==> src/rtl/afifo_wr_arbiter.sv <==
// afifo_wr_arbiter: round-robin arbiter sharing the async FIFO write port
// between NUM_REQ producers. One grant per burst; a burst ends on req_last,
// after MAX_BURST beats, or after STALL_MAX consecutive idle cycles.
module afifo_wr_arbiter #(
  parameter int NUM_REQ   = 4,
  parameter int DATA_W    = 8,
  parameter int MAX_BURST = 8,
  parameter int STALL_MAX = 8,
  localparam int GNT_W    = $clog2(NUM_REQ)
) (
  input  logic                      wr_clk,
  input  logic                      wr_rst,
  input  logic [NUM_REQ-1:0]        req_valid,
  input  logic [NUM_REQ-1:0]        req_last,
  input  logic [NUM_REQ*DATA_W-1:0] req_data,
  output logic [NUM_REQ-1:0]        req_ready,
  input  logic                      fifo_full,
  output logic                      fifo_push,
  output logic [DATA_W-1:0]         fifo_data_in,
  output logic [GNT_W-1:0]          grant_id,
  output logic                      busy,
  output logic [15:0]               push_cnt
);

  localparam int unsigned NREQ_U       = NUM_REQ;
  localparam logic [7:0]  C_BEAT_LAST  = 8'(MAX_BURST - 1);
  localparam logic [7:0]  C_STALL_LAST = 8'(STALL_MAX - 1);
  localparam logic [GNT_W-1:0] C_PTR_RST = GNT_W'(NUM_REQ - 1);

  typedef enum logic {ST_IDLE, ST_BURST} state_t;

  state_t           r_state;
  logic [GNT_W-1:0] r_grant_id;
  logic [GNT_W-1:0] r_rr_ptr;
  logic [7:0]       r_beat_cnt;
  logic [7:0]       r_stall_cnt;
  logic [15:0]      r_push_cnt;
  logic             r_busy;

  logic             w_ready;
  logic             w_gnt_valid;
  logic             w_gnt_last;
  logic             w_beat;
  logic [GNT_W-1:0] w_pick;
  logic             w_pick_found;

  function automatic logic [GNT_W-1:0] wrap_idx(input int unsigned base,
                                                input int unsigned off);
    return GNT_W'((base + off) % NREQ_U);
  endfunction

  // Ready is combinational so a beat costs no extra latency; reset masks it
  // so a beat presented in the reset cycle is never pushed.
  assign w_ready     = (r_state == ST_BURST) && !fifo_full && !wr_rst;
  assign w_gnt_valid = req_valid[r_grant_id];
  assign w_gnt_last  = req_last[r_grant_id];
  assign w_beat      = w_ready && w_gnt_valid;

  // One-hot ready towards the granted requester only.
  always_comb begin
    req_ready = '0;
    req_ready[r_grant_id] = w_ready;
  end

  assign fifo_push    = w_beat;
  assign fifo_data_in = req_data[int'(r_grant_id)*DATA_W +: DATA_W];
  assign grant_id     = r_grant_id;
  assign busy         = r_busy;
  assign push_cnt     = r_push_cnt;

  // Round-robin search starting just after the last served requester.
  always_comb begin
    w_pick       = '0;
    w_pick_found = 1'b0;
    for (int unsigned k = 1; k <= NREQ_U; k++) begin
      if (!w_pick_found && req_valid[wrap_idx(32'(r_rr_ptr), k)]) begin
        w_pick       = wrap_idx(32'(r_rr_ptr), k);
        w_pick_found = 1'b1;
      end
    end
  end

  // Arbitration FSM, burst/stall counters and accepted-beat counter.
  always_ff @(posedge wr_clk) begin
    if (wr_rst) begin
      r_state     <= ST_IDLE;
      r_grant_id  <= '0;
      r_rr_ptr    <= C_PTR_RST;
      r_beat_cnt  <= '0;
      r_stall_cnt <= '0;
      r_push_cnt  <= '0;
      r_busy      <= 1'b0;
    end else begin
      case (r_state)
        ST_IDLE: begin
          if (w_pick_found) begin
            r_grant_id <= w_pick;
            r_state    <= ST_BURST;
            r_busy     <= 1'b1;
          end
        end
        ST_BURST: begin
          if (w_beat) begin
            r_push_cnt  <= r_push_cnt + 16'd1;
            r_stall_cnt <= '0;
            if (w_gnt_last || (r_beat_cnt == C_BEAT_LAST)) begin
              r_state    <= ST_IDLE;
              r_busy     <= 1'b0;
              r_rr_ptr   <= r_grant_id;
              r_beat_cnt <= '0;
            end else begin
              r_beat_cnt <= r_beat_cnt + 8'd1;
            end
          end else if (!w_gnt_valid) begin
            // Only a missing valid counts as a stall; full-flag waits do not.
            if (r_stall_cnt == C_STALL_LAST) begin
              r_state     <= ST_IDLE;
              r_busy      <= 1'b0;
              r_rr_ptr    <= r_grant_id;
              r_beat_cnt  <= '0;
              r_stall_cnt <= '0;
            end else begin
              r_stall_cnt <= r_stall_cnt + 8'd1;
            end
          end
        end
        default: begin
          r_state <= ST_IDLE;
          r_busy  <= 1'b0;
        end
      endcase
    end
  end

endmodule
==> config.mk <==
export PLATFORM = ihp-sg13g2
export DESIGN_NAME = afifo_wr_arbiter
export DESIGN_NICKNAME = d
export VERILOG_FILES = /design/src/rtl/afifo_wr_arbiter.sv
export SDC_FILE = /design/constraint.sdc
export NUM_CORES = 1
export LEC_CHECK = 0
export ABC_AREA = 0
export BUFFER_PORTS_ARGS = -buffer_cell sg13g2_buf_4
export CAP_MARGIN = 20
export CORE_MARGIN = 18
export CORE_UTILIZATION = 45
export DETAILED_ROUTE_END_ITERATION = 12
export GPL_TIMING_DRIVEN = 0
export PLACE_DENSITY = 0.72
export SLEW_MARGIN = 20
export SYNTH_ARGS = -nofsm -noshare
export SYNTH_HDL_FRONTEND = slang
export SYNTH_SLANG_ARGS = --single-unit
==> constraint.sdc <==
create_clock -name wr_clk -period 3.6 [get_ports wr_clk]
set_clock_uncertainty 0.2 [all_clocks]
set_input_delay 0.18 -clock wr_clk [delete_from_list [all_inputs] [get_ports wr_clk]]
set_output_delay 0.18 -clock wr_clk [all_outputs]
set_load 0.05 [all_outputs]
## Word level (Yosys, flattened, before mapping)

Index checks and enable logic that the tools add are counted.

| storage, ports and cells | value |
|---|---|
| memory bits (writable) | 0 |
| bits of input ports | 43 |
| bits in latches | 0 |
| output and inout bits | 32 |
| bits in read-only memories | 0 |
| memories kept | 0 |
| flip-flop bits (word level) | 38 |
| word-level logic and storage cells | 96 |

| cells by class | value |
|---|---|
| bitwise gates (word level) | 2 |
| order comparisons | 6 |
| equal/unequal tests | 8 |
| shift operators | 1 |
| reduce and logical (&&, ||, !) cells | 20 |
| div/mod/pow operators | 0 |
| add/sub/neg operators | 7 |
| multiplexer cells | 45 |
| multipliers | 0 |

Operators by type and width:

| cell | number |
|---|---|
| 2-to-1 mux 8 bit | 7 |
| indexed part select 32 x 6 -> 8 bit | 1 |
| 2-to-1 mux 1 bit | 21 |
| adder 16 x 1 -> 16 bit (second input constant) | 1 |
| adder 8 x 1 -> 8 bit (second input constant) | 2 |
| equality test 8 x 3 -> 1 bit (second input constant) | 2 |
| 2-to-1 mux 2 bit | 8 |
| < comparator 2 x 3 -> 1 bit (second input constant) | 5 |
| binary-select mux 1 bit (select 2 bit) | 6 |
| AND reduction 4 bit | 2 |
| logical AND 1 bit | 7 |
| inequality test 3 x 2 -> 1 bit (second input constant) | 2 |
| AND reduction 2 bit | 3 |
| logical NOT 1 bit | 5 |
| adder 2 x 1 -> 2 bit (second input constant) | 2 |
| adder 2 bit (second input constant) | 2 |
| AND 4 bit | 1 |
| inequality test 2 bit (second input constant) | 2 |
| case mux 1 bit (2 select lines) | 2 |
| inequality test 3 bit (second input constant) | 1 |
| AND reduction 3 bit | 1 |
| demux 1 bit (select 2 bit) | 1 |
| greater-or-equal comparator 2 x 1 -> 1 bit (second input constant) | 1 |
| inequality test 2 x 1 -> 1 bit (second input constant) | 1 |
| 3 further kinds | 3 |

## Depth between registers and ports, before layout

Gate-level depths: netlist of run 1.

| depth | value |
|---|---|
| depth in word-level cells | 15 |
| gate-level depth with buffers | 8 |
| depth with buffers taken out | 6 |

## Least setup slack after synthesis of run 1

Ideal clock, no wire load.

| path | value |
|---|---|
| path kind | reg2reg |
| start | register r_grant_id[1], in the netlist grant_id[1] |
| end | register r_push_cnt[5], in the netlist push_cnt[5] |
| buffers on the path | 1 |
| data required time | 3.278 ns |
| setup time | 0.122 ns |
| stages on the path, launching flop included | 8 |
| data arrival time | 1.499 ns |
| path slack | 1.779 ns |
| period minus slack after synthesis | 1.821 ns |
| path through | dfrbpq_1 buf_8 mux4_1 nand3_1 inv_1 nand4_1 xor2_1 nor2_1 |

| on the way | value |
|---|---|
| longest elaborated chain between the ends | 4 |

RTL lines:

| item | RTL line | source |
|---|---|---|
| start: declaration | 33 | `logic [GNT_W-1:0] r_grant_id;` |
| start signal: assignment | 97 | `r_grant_id <= w_pick;` |
| binary-select mux 1 bit (select 2 bit) | 55 | `assign w_gnt_valid = req_valid[r_grant_id];` |
| 2-to-1 mux 1 bit (not written as such) | 55 |  |
| logical AND 1 bit | 57 | `assign w_beat = w_ready && w_gnt_valid;` |
| via fifo_push | 18 | `output logic fifo_push,` |
| AND reduction 2 bit (no source line) | - |  |
| end signal: assignment | 104 | `r_push_cnt <= r_push_cnt + 16'd1;` |
| end: declaration | 37 | `logic [15:0] r_push_cnt;` |

The timed path passes the listed nets, and every way through them passes these cells. The select of a mux whose other input is x is not followed.
A chain may end at the register's enable or synchronous reset.

## Worst setup path after layout of run 1

| path | value |
|---|---|
| start | input wr_rst |
| end | output fifo_push |

| on the way | value |
|---|---|
| longest elaborated chain between the ends | 3 |

RTL lines:

| item | RTL line | source |
|---|---|---|
| start: declaration | 12 | `input logic wr_rst,` |
| logical NOT 1 bit | 54 | `assign w_ready = (r_state == ST_BURST) && !fifo_full && !wr_rst;` |
| logical AND 1 bit | 54 |  |
| logical AND 1 bit | 57 |  |
| end: declaration | 18 |  |

Every way passes these cells.

==> flow_summary.yaml, run 1 <==
global_route:
  grt_start_max_net_pins: 9
  grt_pass1_wl_um: 12900
  grt_pass1_vias: 2002
  grt_util_all_layers: 0.0674
  antenna_found_initial: 0
  grt_overflow: 0
floorplanning:
  start_util: 0.471
  nWellTaps: 0
  die_y_um: 131
  ioPinCount: 75
  die_area_um2: 17100
  die_w_um: 131
  coreArea_um2: 8580
  fp-row-count: 24
route:
  viasPerCell: 5.38
  drt-pass1-iter-count: 4
  drt-total-wl_um: 8310
  post_drt_wl_per_cell_um: 23.1
  drtIter0Drc: 90
  via_count: 1937
  drc: 0
  ant_nets: 0
min_path:
  hp-start: "req_valid[2]"
  min_to: "r_state$_SDFF_PP0_"
  hold_path.class: "input port to register"
  hold_depth: 3
worst_setup_path:
  start_kind: "input port"
  crit_type: "input port to primary output"
  reg2reg_depth: 7
  r2r-start: "grant_id[1]$_SDFFE_PP0P_"
  cp.required_ns: 3.22
  cp_max_fo: 8
  reg2reg_to: "push_cnt[10]$_SDFFE_PP0P_"
  r2r_setup_slack_ns: 1.85
  crit_arrival_ns: 1.60
  cp-end-kind: "primary output"
power_and_ir_drop:
  p_sw_w: 0.000184
  ir_drop_uv: 1510
  clockPowerShare: 0.199
  power_frac_seq: 0.625
  p_leak_nw: 219
  intPower_w: 0.000754
  combPwrFrac: 0.177
  p_per_area_nw_per_um2: 168
  p_sw_frac: 0.196
layout:
  area_growth_syn_to_layout_pct: 38.4
  nets: 403
  n_antenna_cell: 0
  mostFrequentLayoutCells: "buf_4 (82), nor2_1 (38), dfrbpq_1 (38), tiehi (38)"
  fillers: 438
  final_common_cell: "buf_4"
  drive_gt1_frac: 0.250
  finalNonFillerCells: 360
timing:
  relSlewSlack: 0.881
  setup_viol: 0
  timing.setup.tns_ns: 0
  drv_fanout: 0
  rsz0062_at_grt: "false"
  finalCriticalPeriod_ns: 1.98
  finalCritPeriodShare: 0.550
  hold_slack_ns: 0.0138
  hold_viol_final: 0
  worst_pin_slew_ns: 0.299
  clock.fmax_mhz: 505
  slew_violations: 0
logic_synthesis:
  syn_avg_cell_area_um2: 17.6
  synth_top_cell_by_area: "dfrbpq_1"
  netlist_area_um2: 4040
  synth_ff_type: "dfrbpq_1"
  synth_seq_area_share: 0.460
  yosysWarnings: 1
  netlist_instances: 230
  yosysUniqueCellTypes: 28
  yosys-top-cells-area: "dfrbpq_1 (46%), mux4_1 (9.4%), nor2_1 (6.8%)"
  ys_seq_elements: 38
  synth_top_area_share: 0.460
clock_network:
  cts_max_path_buffers: 2
  cts_resized: 0
  cts_sinks: 38
  clockRootBuffer: "buf_4"
  cts_tree: "done"
  clkTransAtPathRegs_ns: 0.04
  clk_latency_ns: 0.23
  numCtsBuffers: 9
  postCtsSetupRepairBufs: 0
  cts_hold_buf: 2
  h-tree-depth: 3
run_status:
  outcome: "finished, final reports clean"
placement:
  dp_hpwl_um: 6930
  finalWeightedCongestion: 0.498
  io_buffers: 73
  dpl.cell_count: 347
job:
  drv_cap: 0
kinds of logic (layout without fill, tap and decap cells):
family	Yosys count	count (layout)	synth area share
simple gates	114	114	0.254
flops	38	38	0.460
xor+xnor	29	29	0.104
buf+inv	18	111	0.0332
compound gates	17	17	0.0390
mux	13	13	0.108
other cells	1	38	0.00179
how the worst max path moves through the flow:
stage	from	to
floorplan	grant_id[1]$_SDFFE_PP0P_	push_cnt[5]$_SDFFE_PP0P_
global placement	grant_id[1]$_SDFFE_PP0P_	push_cnt[10]$_SDFFE_PP0P_
detailed placement	wr_rst	push_cnt[10]$_SDFFE_PP0P_
CTS	wr_rst	fifo_push
global route	wr_rst	fifo_push
finish	wr_rst	fifo_push
flip-flops by register name (all words and copies together) (netlist names):
register     count
busy             1
grant_id         2
push_cnt        16
r_beat_cnt       8
r_rr_ptr         2
r_stall_cnt      8
r_state          1
critical path: stages:
cell and delay (ns):
dlygate4sd3_1 0.36, buf_1 0.10, buf_1 0.15, nor2_1 0.14
nand3_1 0.30, inv_1 0.18, buf_4 0.18
final cells by class:
| type | instances | area [µm²] | area share |
|---|---|---|---|
| multi-input cells | 173 | 2040 | 0.365 |
| tie cells | 38 | 276 | 0.0493 |
| repair buffers | 82 | 1140 | 0.204 |
| clock inverters | 2 | 10.9 | 0.00194 |
| inverters | 9 | 49.0 | 0.00875 |
| plain buffers | 9 | 85.3 | 0.0152 |
| flip-flops and latches | 38 | 1860 | 0.333 |
| clock buffers | 9 | 131 | 0.0233 |
cell usage after synthesis, types with 2 or more instances:
master	n
dfrbpq_1	38
a21oi_1	13
mux2_1	3
nand3_1	11
and4_1	2
nand2b_1	7
nand2_1	14
mux4_1	10
nand4_1	6
nor4_1	6
nor2_1	38
o21ai_1	3
nor2b_1	2
buf_1	6
xor2_1	13
or2_1	4
nor3_2	4
inv_1	9
xnor2_1	16
nor3_1	16
buf_2	2
per-stage QoR:
step,total power (W),utilization,worst slack [ns],instance area (µm²)
floorplan,0.000691,-,1.78,4310
global placement,0.000751,0.626,1.86,5370
detailed placement,0.000756,0.632,1.79,5420
CTS,0.000946,0.652,1.59,5600
global route,0.000972,0.652,1.50,5600
finish,0.000938,0.652,1.62,5600
power by group through the flow:
stage	clock (W)	sequential (W)	combinational, W
2_1_floorplan	0	0.000597	0.0000936
3_3_place_gp	0	0.000592	0.000159
3_5_place_dp	0	0.000593	0.000164
4_1_cts	0.000194	0.000586	0.000166
5_1_grt	0.000209	0.000586	0.000177
6_report	0.000186	0.000586	0.000166
routing by layer:
layer / GRT usage / vias to the layer above / routed length, µm
Metal1: - / 1058 / -
Metal2: 0.196 / 841 / 5070
Metal3: 0.0879 / 38 / 3000
Metal4: 0 / 0 / 244
Metal5: 0 / - / 0
Power figures use the tool's default switching activity.
==> inputs of run 2 (changes only) <==
PLACE_DENSITY = 0.75   (was 0.72)
clock period = 1.8 ns   (was 3.6 ns; I/O delays follow)
==> run 2 against run 1 <==
Compared with the run above:
- via count shrank 0.26%
- routed wire length grew 0.84%
- worst hold slack is essentially flat
- sequential power grew 100%
- critical path depth grew 2
- sequential cell count is the same
- combinational power grew 100%
- non-clock buffer count grew 10
- total power grew 100%
- sequential share of layout area shrank 0.75 points
- clock-buffer cell count is the same
- largest cell class unchanged
==> flow_summary.yaml, run 2 (synthesis gave the netlist of run 1 again) <==
layout:
  drive_gt1_frac: 0.251
  area_growth_syn_to_layout_pct: 41.6
  finalNonFillerCells: 370
  n_antenna_cell: 0
  largest_register_ffs: 16
  utilization: 0.668
  final_cell_area_um2: 5730
  nets: 413
  mostFrequentLayoutCells: "buf_4 (83), nor2_1 (38), dfrbpq_1 (38), tiehi (38)"
  final_common_cell: "buf_4"
clock_network:
  cts_tree: "done"
  numCtsBuffers: 9
  cts_max_path_buffers: 2
  clk_latency_ns: 0.22
  cts_sinks: 38
  h-tree-depth: 3
  clockRootBuffer: "buf_4"
  clkTransAtPathRegs_ns: 0.04
global_route:
  antenna_found_initial: 0
  grt_util_all_layers: 0.0681
  grt_pass1_vias: 2001
  grt_start_max_net_pins: 9
  grt_pass1_wl_um: 13100
  grt_overflow: 0
placement:
  finalWeightedCongestion: 0.495
  dp_hpwl_um: 6810
  dpl.cell_count: 347
  placed_cell_area_um2: 5430
  io_buffers: 73
timing:
  drv_fanout: 0
  relSlewSlack: 0.890
  worst_pin_slew_ns: 0.276
  clock.fmax_mhz: 596
  slew_violations: 0
  finalCriticalPeriod_ns: 1.68
  finalCritPeriodShare: 0.933
  rsz0062_at_grt: "false"
  timing.setup.tns_ns: 0
  hold_viol_final: 0
  setup_viol: 0
worst_setup_path:
  crit_type: "register to register"
  cp.required_ns: 1.71
  cp_max_fo: 8
  cp-end-kind: "register"
  crit_arrival_ns: 1.59
  start_kind: "register"
floorplanning:
  start_util: 0.471
  die_y_um: 131
  die_w_um: 131
  ioPinCount: 75
  die_area_um2: 17100
  nWellTaps: 0
  coreArea_um2: 8580
  fp-row-count: 24
power_and_ir_drop:
  p_leak_nw: 214
  power_frac_seq: 0.621
  p_sw_frac: 0.197
  ir_drop_uv: 2940
  p_sw_w: 0.000371
  combPwrFrac: 0.179
  p_per_area_nw_per_um2: 329
  intPower_w: 0.00151
  clockPowerShare: 0.200
route:
  drt-pass1-iter-count: 4
  drtIter0Drc: 86
  via_count: 1932
  ant_nets: 0
  drt-total-wl_um: 8380
  drc: 0
  viasPerCell: 5.22
  post_drt_wl_per_cell_um: 22.7
run_status:
  outcome: "finished, final reports clean"
job:
  drv_cap: 0
min_path:
  hold_path.class: "input port to register"
[run 2: cell types whose count changed in the layout (fill, tap and decap cells not counted)]
| cell | delta |
|---|---|
| inv_1 | -1 |
| buf_1 | +3 |
| dlygate4sd3_1 | +5 |
| inv_2 | +1 |
| buf_2 | +1 |
| buf_4 | +1 |
[run 2: power by group through the flow]
stage               Clock, W  Sequential [W]  Combinational [W]
floorplan                  0         0.00119           0.000187
global placement           0         0.00118           0.000318
detailed placement         0         0.00118           0.000327
CTS                 0.000392         0.00117           0.000339
global route        0.000423         0.00117           0.000361
finish              0.000377         0.00117           0.000338
[run 2: final timing paths]
path	startpoint	endpoint	slack, ns	cells after the start
hold reg to reg	busy$_SDFFE_PP0P_	busy$_SDFFE_PP0P_	0.12	2
hold / removal	wr_rst	r_stall_cnt[3]$_SDFFE_PP0P_	0.01	3
setup reg to reg	grant_id[1]$_SDFFE_PP0P_	r_stall_cnt[4]$_SDFFE_PP0P_	0.12	9
setup / recovery	grant_id[1]$_SDFFE_PP0P_	r_stall_cnt[4]$_SDFFE_PP0P_	0.12	9
[run 2: final cells by class]
class,count,area [µm²]
clock inverters,2,10.9
fillers,435,2850
flip-flops and latches,38,1860
inverters,9,50.8
multi-input cells,173,2040
clock buffers,9,131
plain buffers,9,85.3
repair buffers,92,1270
tie cells,38,276
[run 2: repair_timing]
item                                    CTS  global route
resized for setup                         0             0
cloned                                    0             0
endpoints found under the hold margin     4             0
endpoints found under the setup margin    1             2
setup buffers                             3             2
hold buffers                              7             0
[run 2: worst max-delay path, stage by stage (launching register included)]
cell	delay (ns)
dfrbpq_1	0.21
buf_8	0.10
mux2_1	0.16
nor3_1	0.15
nor3_2	0.14
buf_1	0.11
buf_1	0.15
nor3_1	0.16
xnor2_1	0.12
nor2_1	0.04
[run 2: per-layer routing]
metal	routed length (µm)	share of wire	up-vias	global-route usage
Metal3	2830	0.34	17	0.0832
Metal2	5480	0.65	832	0.206
Metal5	0	0	-	0
Metal4	78	0.0093	0	0
Metal1	-	-	1083	-
[run 2: stage by stage]
step	power (W)	setup slack, ns	hold slack (ns)
detailed placement	0.00151	0.00183	0.0719
finish	0.00189	0.121	0.0138
global route	0.00195	0.0137	0.0285
global placement	0.00150	0.0392	0.0948
floorplan	0.00138	0.0729	0.0163
CTS	0.00190	0.0514	0.0138
==> inputs of run 3 (changes only) <==
CORE_MARGIN = not set   (was 18)
CORE_UTILIZATION = 48   (was 45)
PLACE_DENSITY = 0.87   (was 0.75)
==> run 3 against run 2 <==
Compared with the run above:
- register-to-register slack better by 0.03 ns
- global-route usage is 0.88 points higher
- sequential power hardly changed
- die area is 6.0% lower
- clock-buffer cell count stayed put
- critical path type is now input port to register
- largest cell class unchanged
==> flow_summary.yaml, run 3 (synthesis gave the netlist of run 1 again) <==
timing:
  slew_violations: 0
  drv_fanout: 0
  worst_pin_slew_ns: 0.285
  finalCriticalPeriod_ns: 1.67
  rsz0062_at_grt: "false"
  timing.setup.tns_ns: 0
  finalCritPeriodShare: 0.928
  relSlewSlack: 0.886
  hold_viol_final: 0
  setup_viol: 0
  clock.fmax_mhz: 599
layout:
  final_common_cell: "buf_4"
  utilization: 0.725
  drive_gt1_frac: 0.253
  finalNonFillerCells: 371
  largest_register_ffs: 16
  nets: 414
  fillers: 351
  area_growth_syn_to_layout_pct: 42.1
  final_cell_area_um2: 5750
  n_antenna_cell: 0
  mostFrequentLayoutCells: "buf_4 (83), nor2_1 (38), dfrbpq_1 (38), tiehi (38), buf_1 (18)"
global_route:
  grt_pass1_vias: 1984
  grt_util_all_layers: 0.0769
  antenna_found_initial: 0
  grt_start_max_net_pins: 9
  grt_pass1_wl_um: 13500
  grt_overflow: 0
clock_network:
  cts_tree: "done"
  h-tree-depth: 3
  numCtsBuffers: 9
  cts_sinks: 38
  clkTransAtPathRegs_ns: 0.04
  clockRootBuffer: "buf_4"
  cts_max_path_buffers: 2
  clk_latency_ns: 0.22
floorplanning:
  die_y_um: 127
  start_util: 0.510
  coreArea_um2: 7930
  die_area_um2: 16100
  nWellTaps: 0
  fp-row-count: 23
  die_w_um: 127
  ioPinCount: 75
route:
  drtIter0Drc: 100
  via_count: 1983
  viasPerCell: 5.35
  post_drt_wl_per_cell_um: 23.5
  drt-pass1-iter-count: 4
  drt-total-wl_um: 8720
  drc: 0
  wl_metal2_um: 5530
  ant_nets: 0
  metal3_wirelength_um: 3000
  highest_layer: "Metal4"
  wl_metal4_um: 188
worst_setup_path:
  r2r_setup_slack_ns: 0.15
  start_kind: "input port"
  crit_arrival_ns: 1.57
  cp.required_ns: 1.70
  cp-end-kind: "register"
  crit_type: "input port to register"
  cp_max_fo: 7
placement:
  placed_cell_area_um2: 5430
  dpl.cell_count: 347
  io_buffers: 73
  finalWeightedCongestion: 0.527
  dp_hpwl_um: 7110
power_and_ir_drop:
  p_sw_w: 0.000372
  power_w: 0.00189
  p_per_area_nw_per_um2: 329
  ir_drop_uv: 1620
  p_leak_nw: 178
  power_frac_seq: 0.620
  clockPowerShare: 0.197
  combPwrFrac: 0.183
  p_sw_frac: 0.197
  intPower_w: 0.00152
run_status:
  outcome: "finished, final reports clean"
job:
  drv_cap: 0
min_path:
  hold_path.class: "input port to register"
run 3: worst paths after layout:
check | from | end | cells after the start
max | req_valid[3] | push_cnt[15]$_SDFFE_PP0P_ | 8
min | req_valid[1] | r_state$_SDFF_PP0_ | 4
max reg2reg | grant_id[1]$_SDFFE_PP0P_ | push_cnt[15]$_SDFFE_PP0P_ | 7
min reg2reg | r_beat_cnt[7]$_SDFFE_PP0P_ | r_beat_cnt[7]$_SDFFE_PP0P_ | 2
run 3: per-layer routing:
metal / up-vias / global-route usage
Metal5: - / 0
Metal2: 866 / 0.226
Metal3: 34 / 0.0978
Metal1: 1083 / -
Metal4: 0 / 0
run 3: power by group through the flow:
stage / combinational (W) / clock, W / sequential, W
after floorplan: 0.000187 / 0 / 0.00119
after global placement: 0.000317 / 0 / 0.00118
after detailed placement: 0.000327 / 0 / 0.00118
after CTS: 0.000339 / 0.000382 / 0.00117
after global routing: 0.000368 / 0.000415 / 0.00117
final: 0.000347 / 0.000373 / 0.00117
run 3: through the flow:
step | setup slack (ns) | hold slack [ns]
CTS | 0.0148 | 0.0260
global placement | 0.0301 | 0.0931
detailed placement | 0.0240 | 0.0926
global route | 0.0146 | 0.0378
finish | 0.130 | 0.0317
floorplan | 0.0729 | 0.0163
run 3: cell type report:
class | instances | area, µm² | area share
Multi-Input combinational cell | 173 | 2060 | 0.358
Sequential cell | 38 | 1860 | 0.324
Timing Repair Buffer | 93 | 1280 | 0.222
Tie cell | 38 | 276 | 0.0480
Clock buffer | 9 | 131 | 0.0227
Buffer | 9 | 85.3 | 0.0148
Inverter | 9 | 50.8 | 0.00884
Clock inverter | 2 | 10.9 | 0.00189
run 3: repair_timing:
action,CTS,global route
endpoints found under the hold margin,4,0
setup endpoints to repair,0,17
hold buffers,7,0
setup buffers,0,6
gates resized for setup,0,2
run 3: worst max-delay path, stage by stage:
cell           delay [ns]
dlygate4sd3_1        0.36
buf_4                0.11
mux4_1               0.22
nand4_1              0.19
nor4_2               0.27
nand3_1              0.15
xor2_1               0.12
nor2_1               0.06
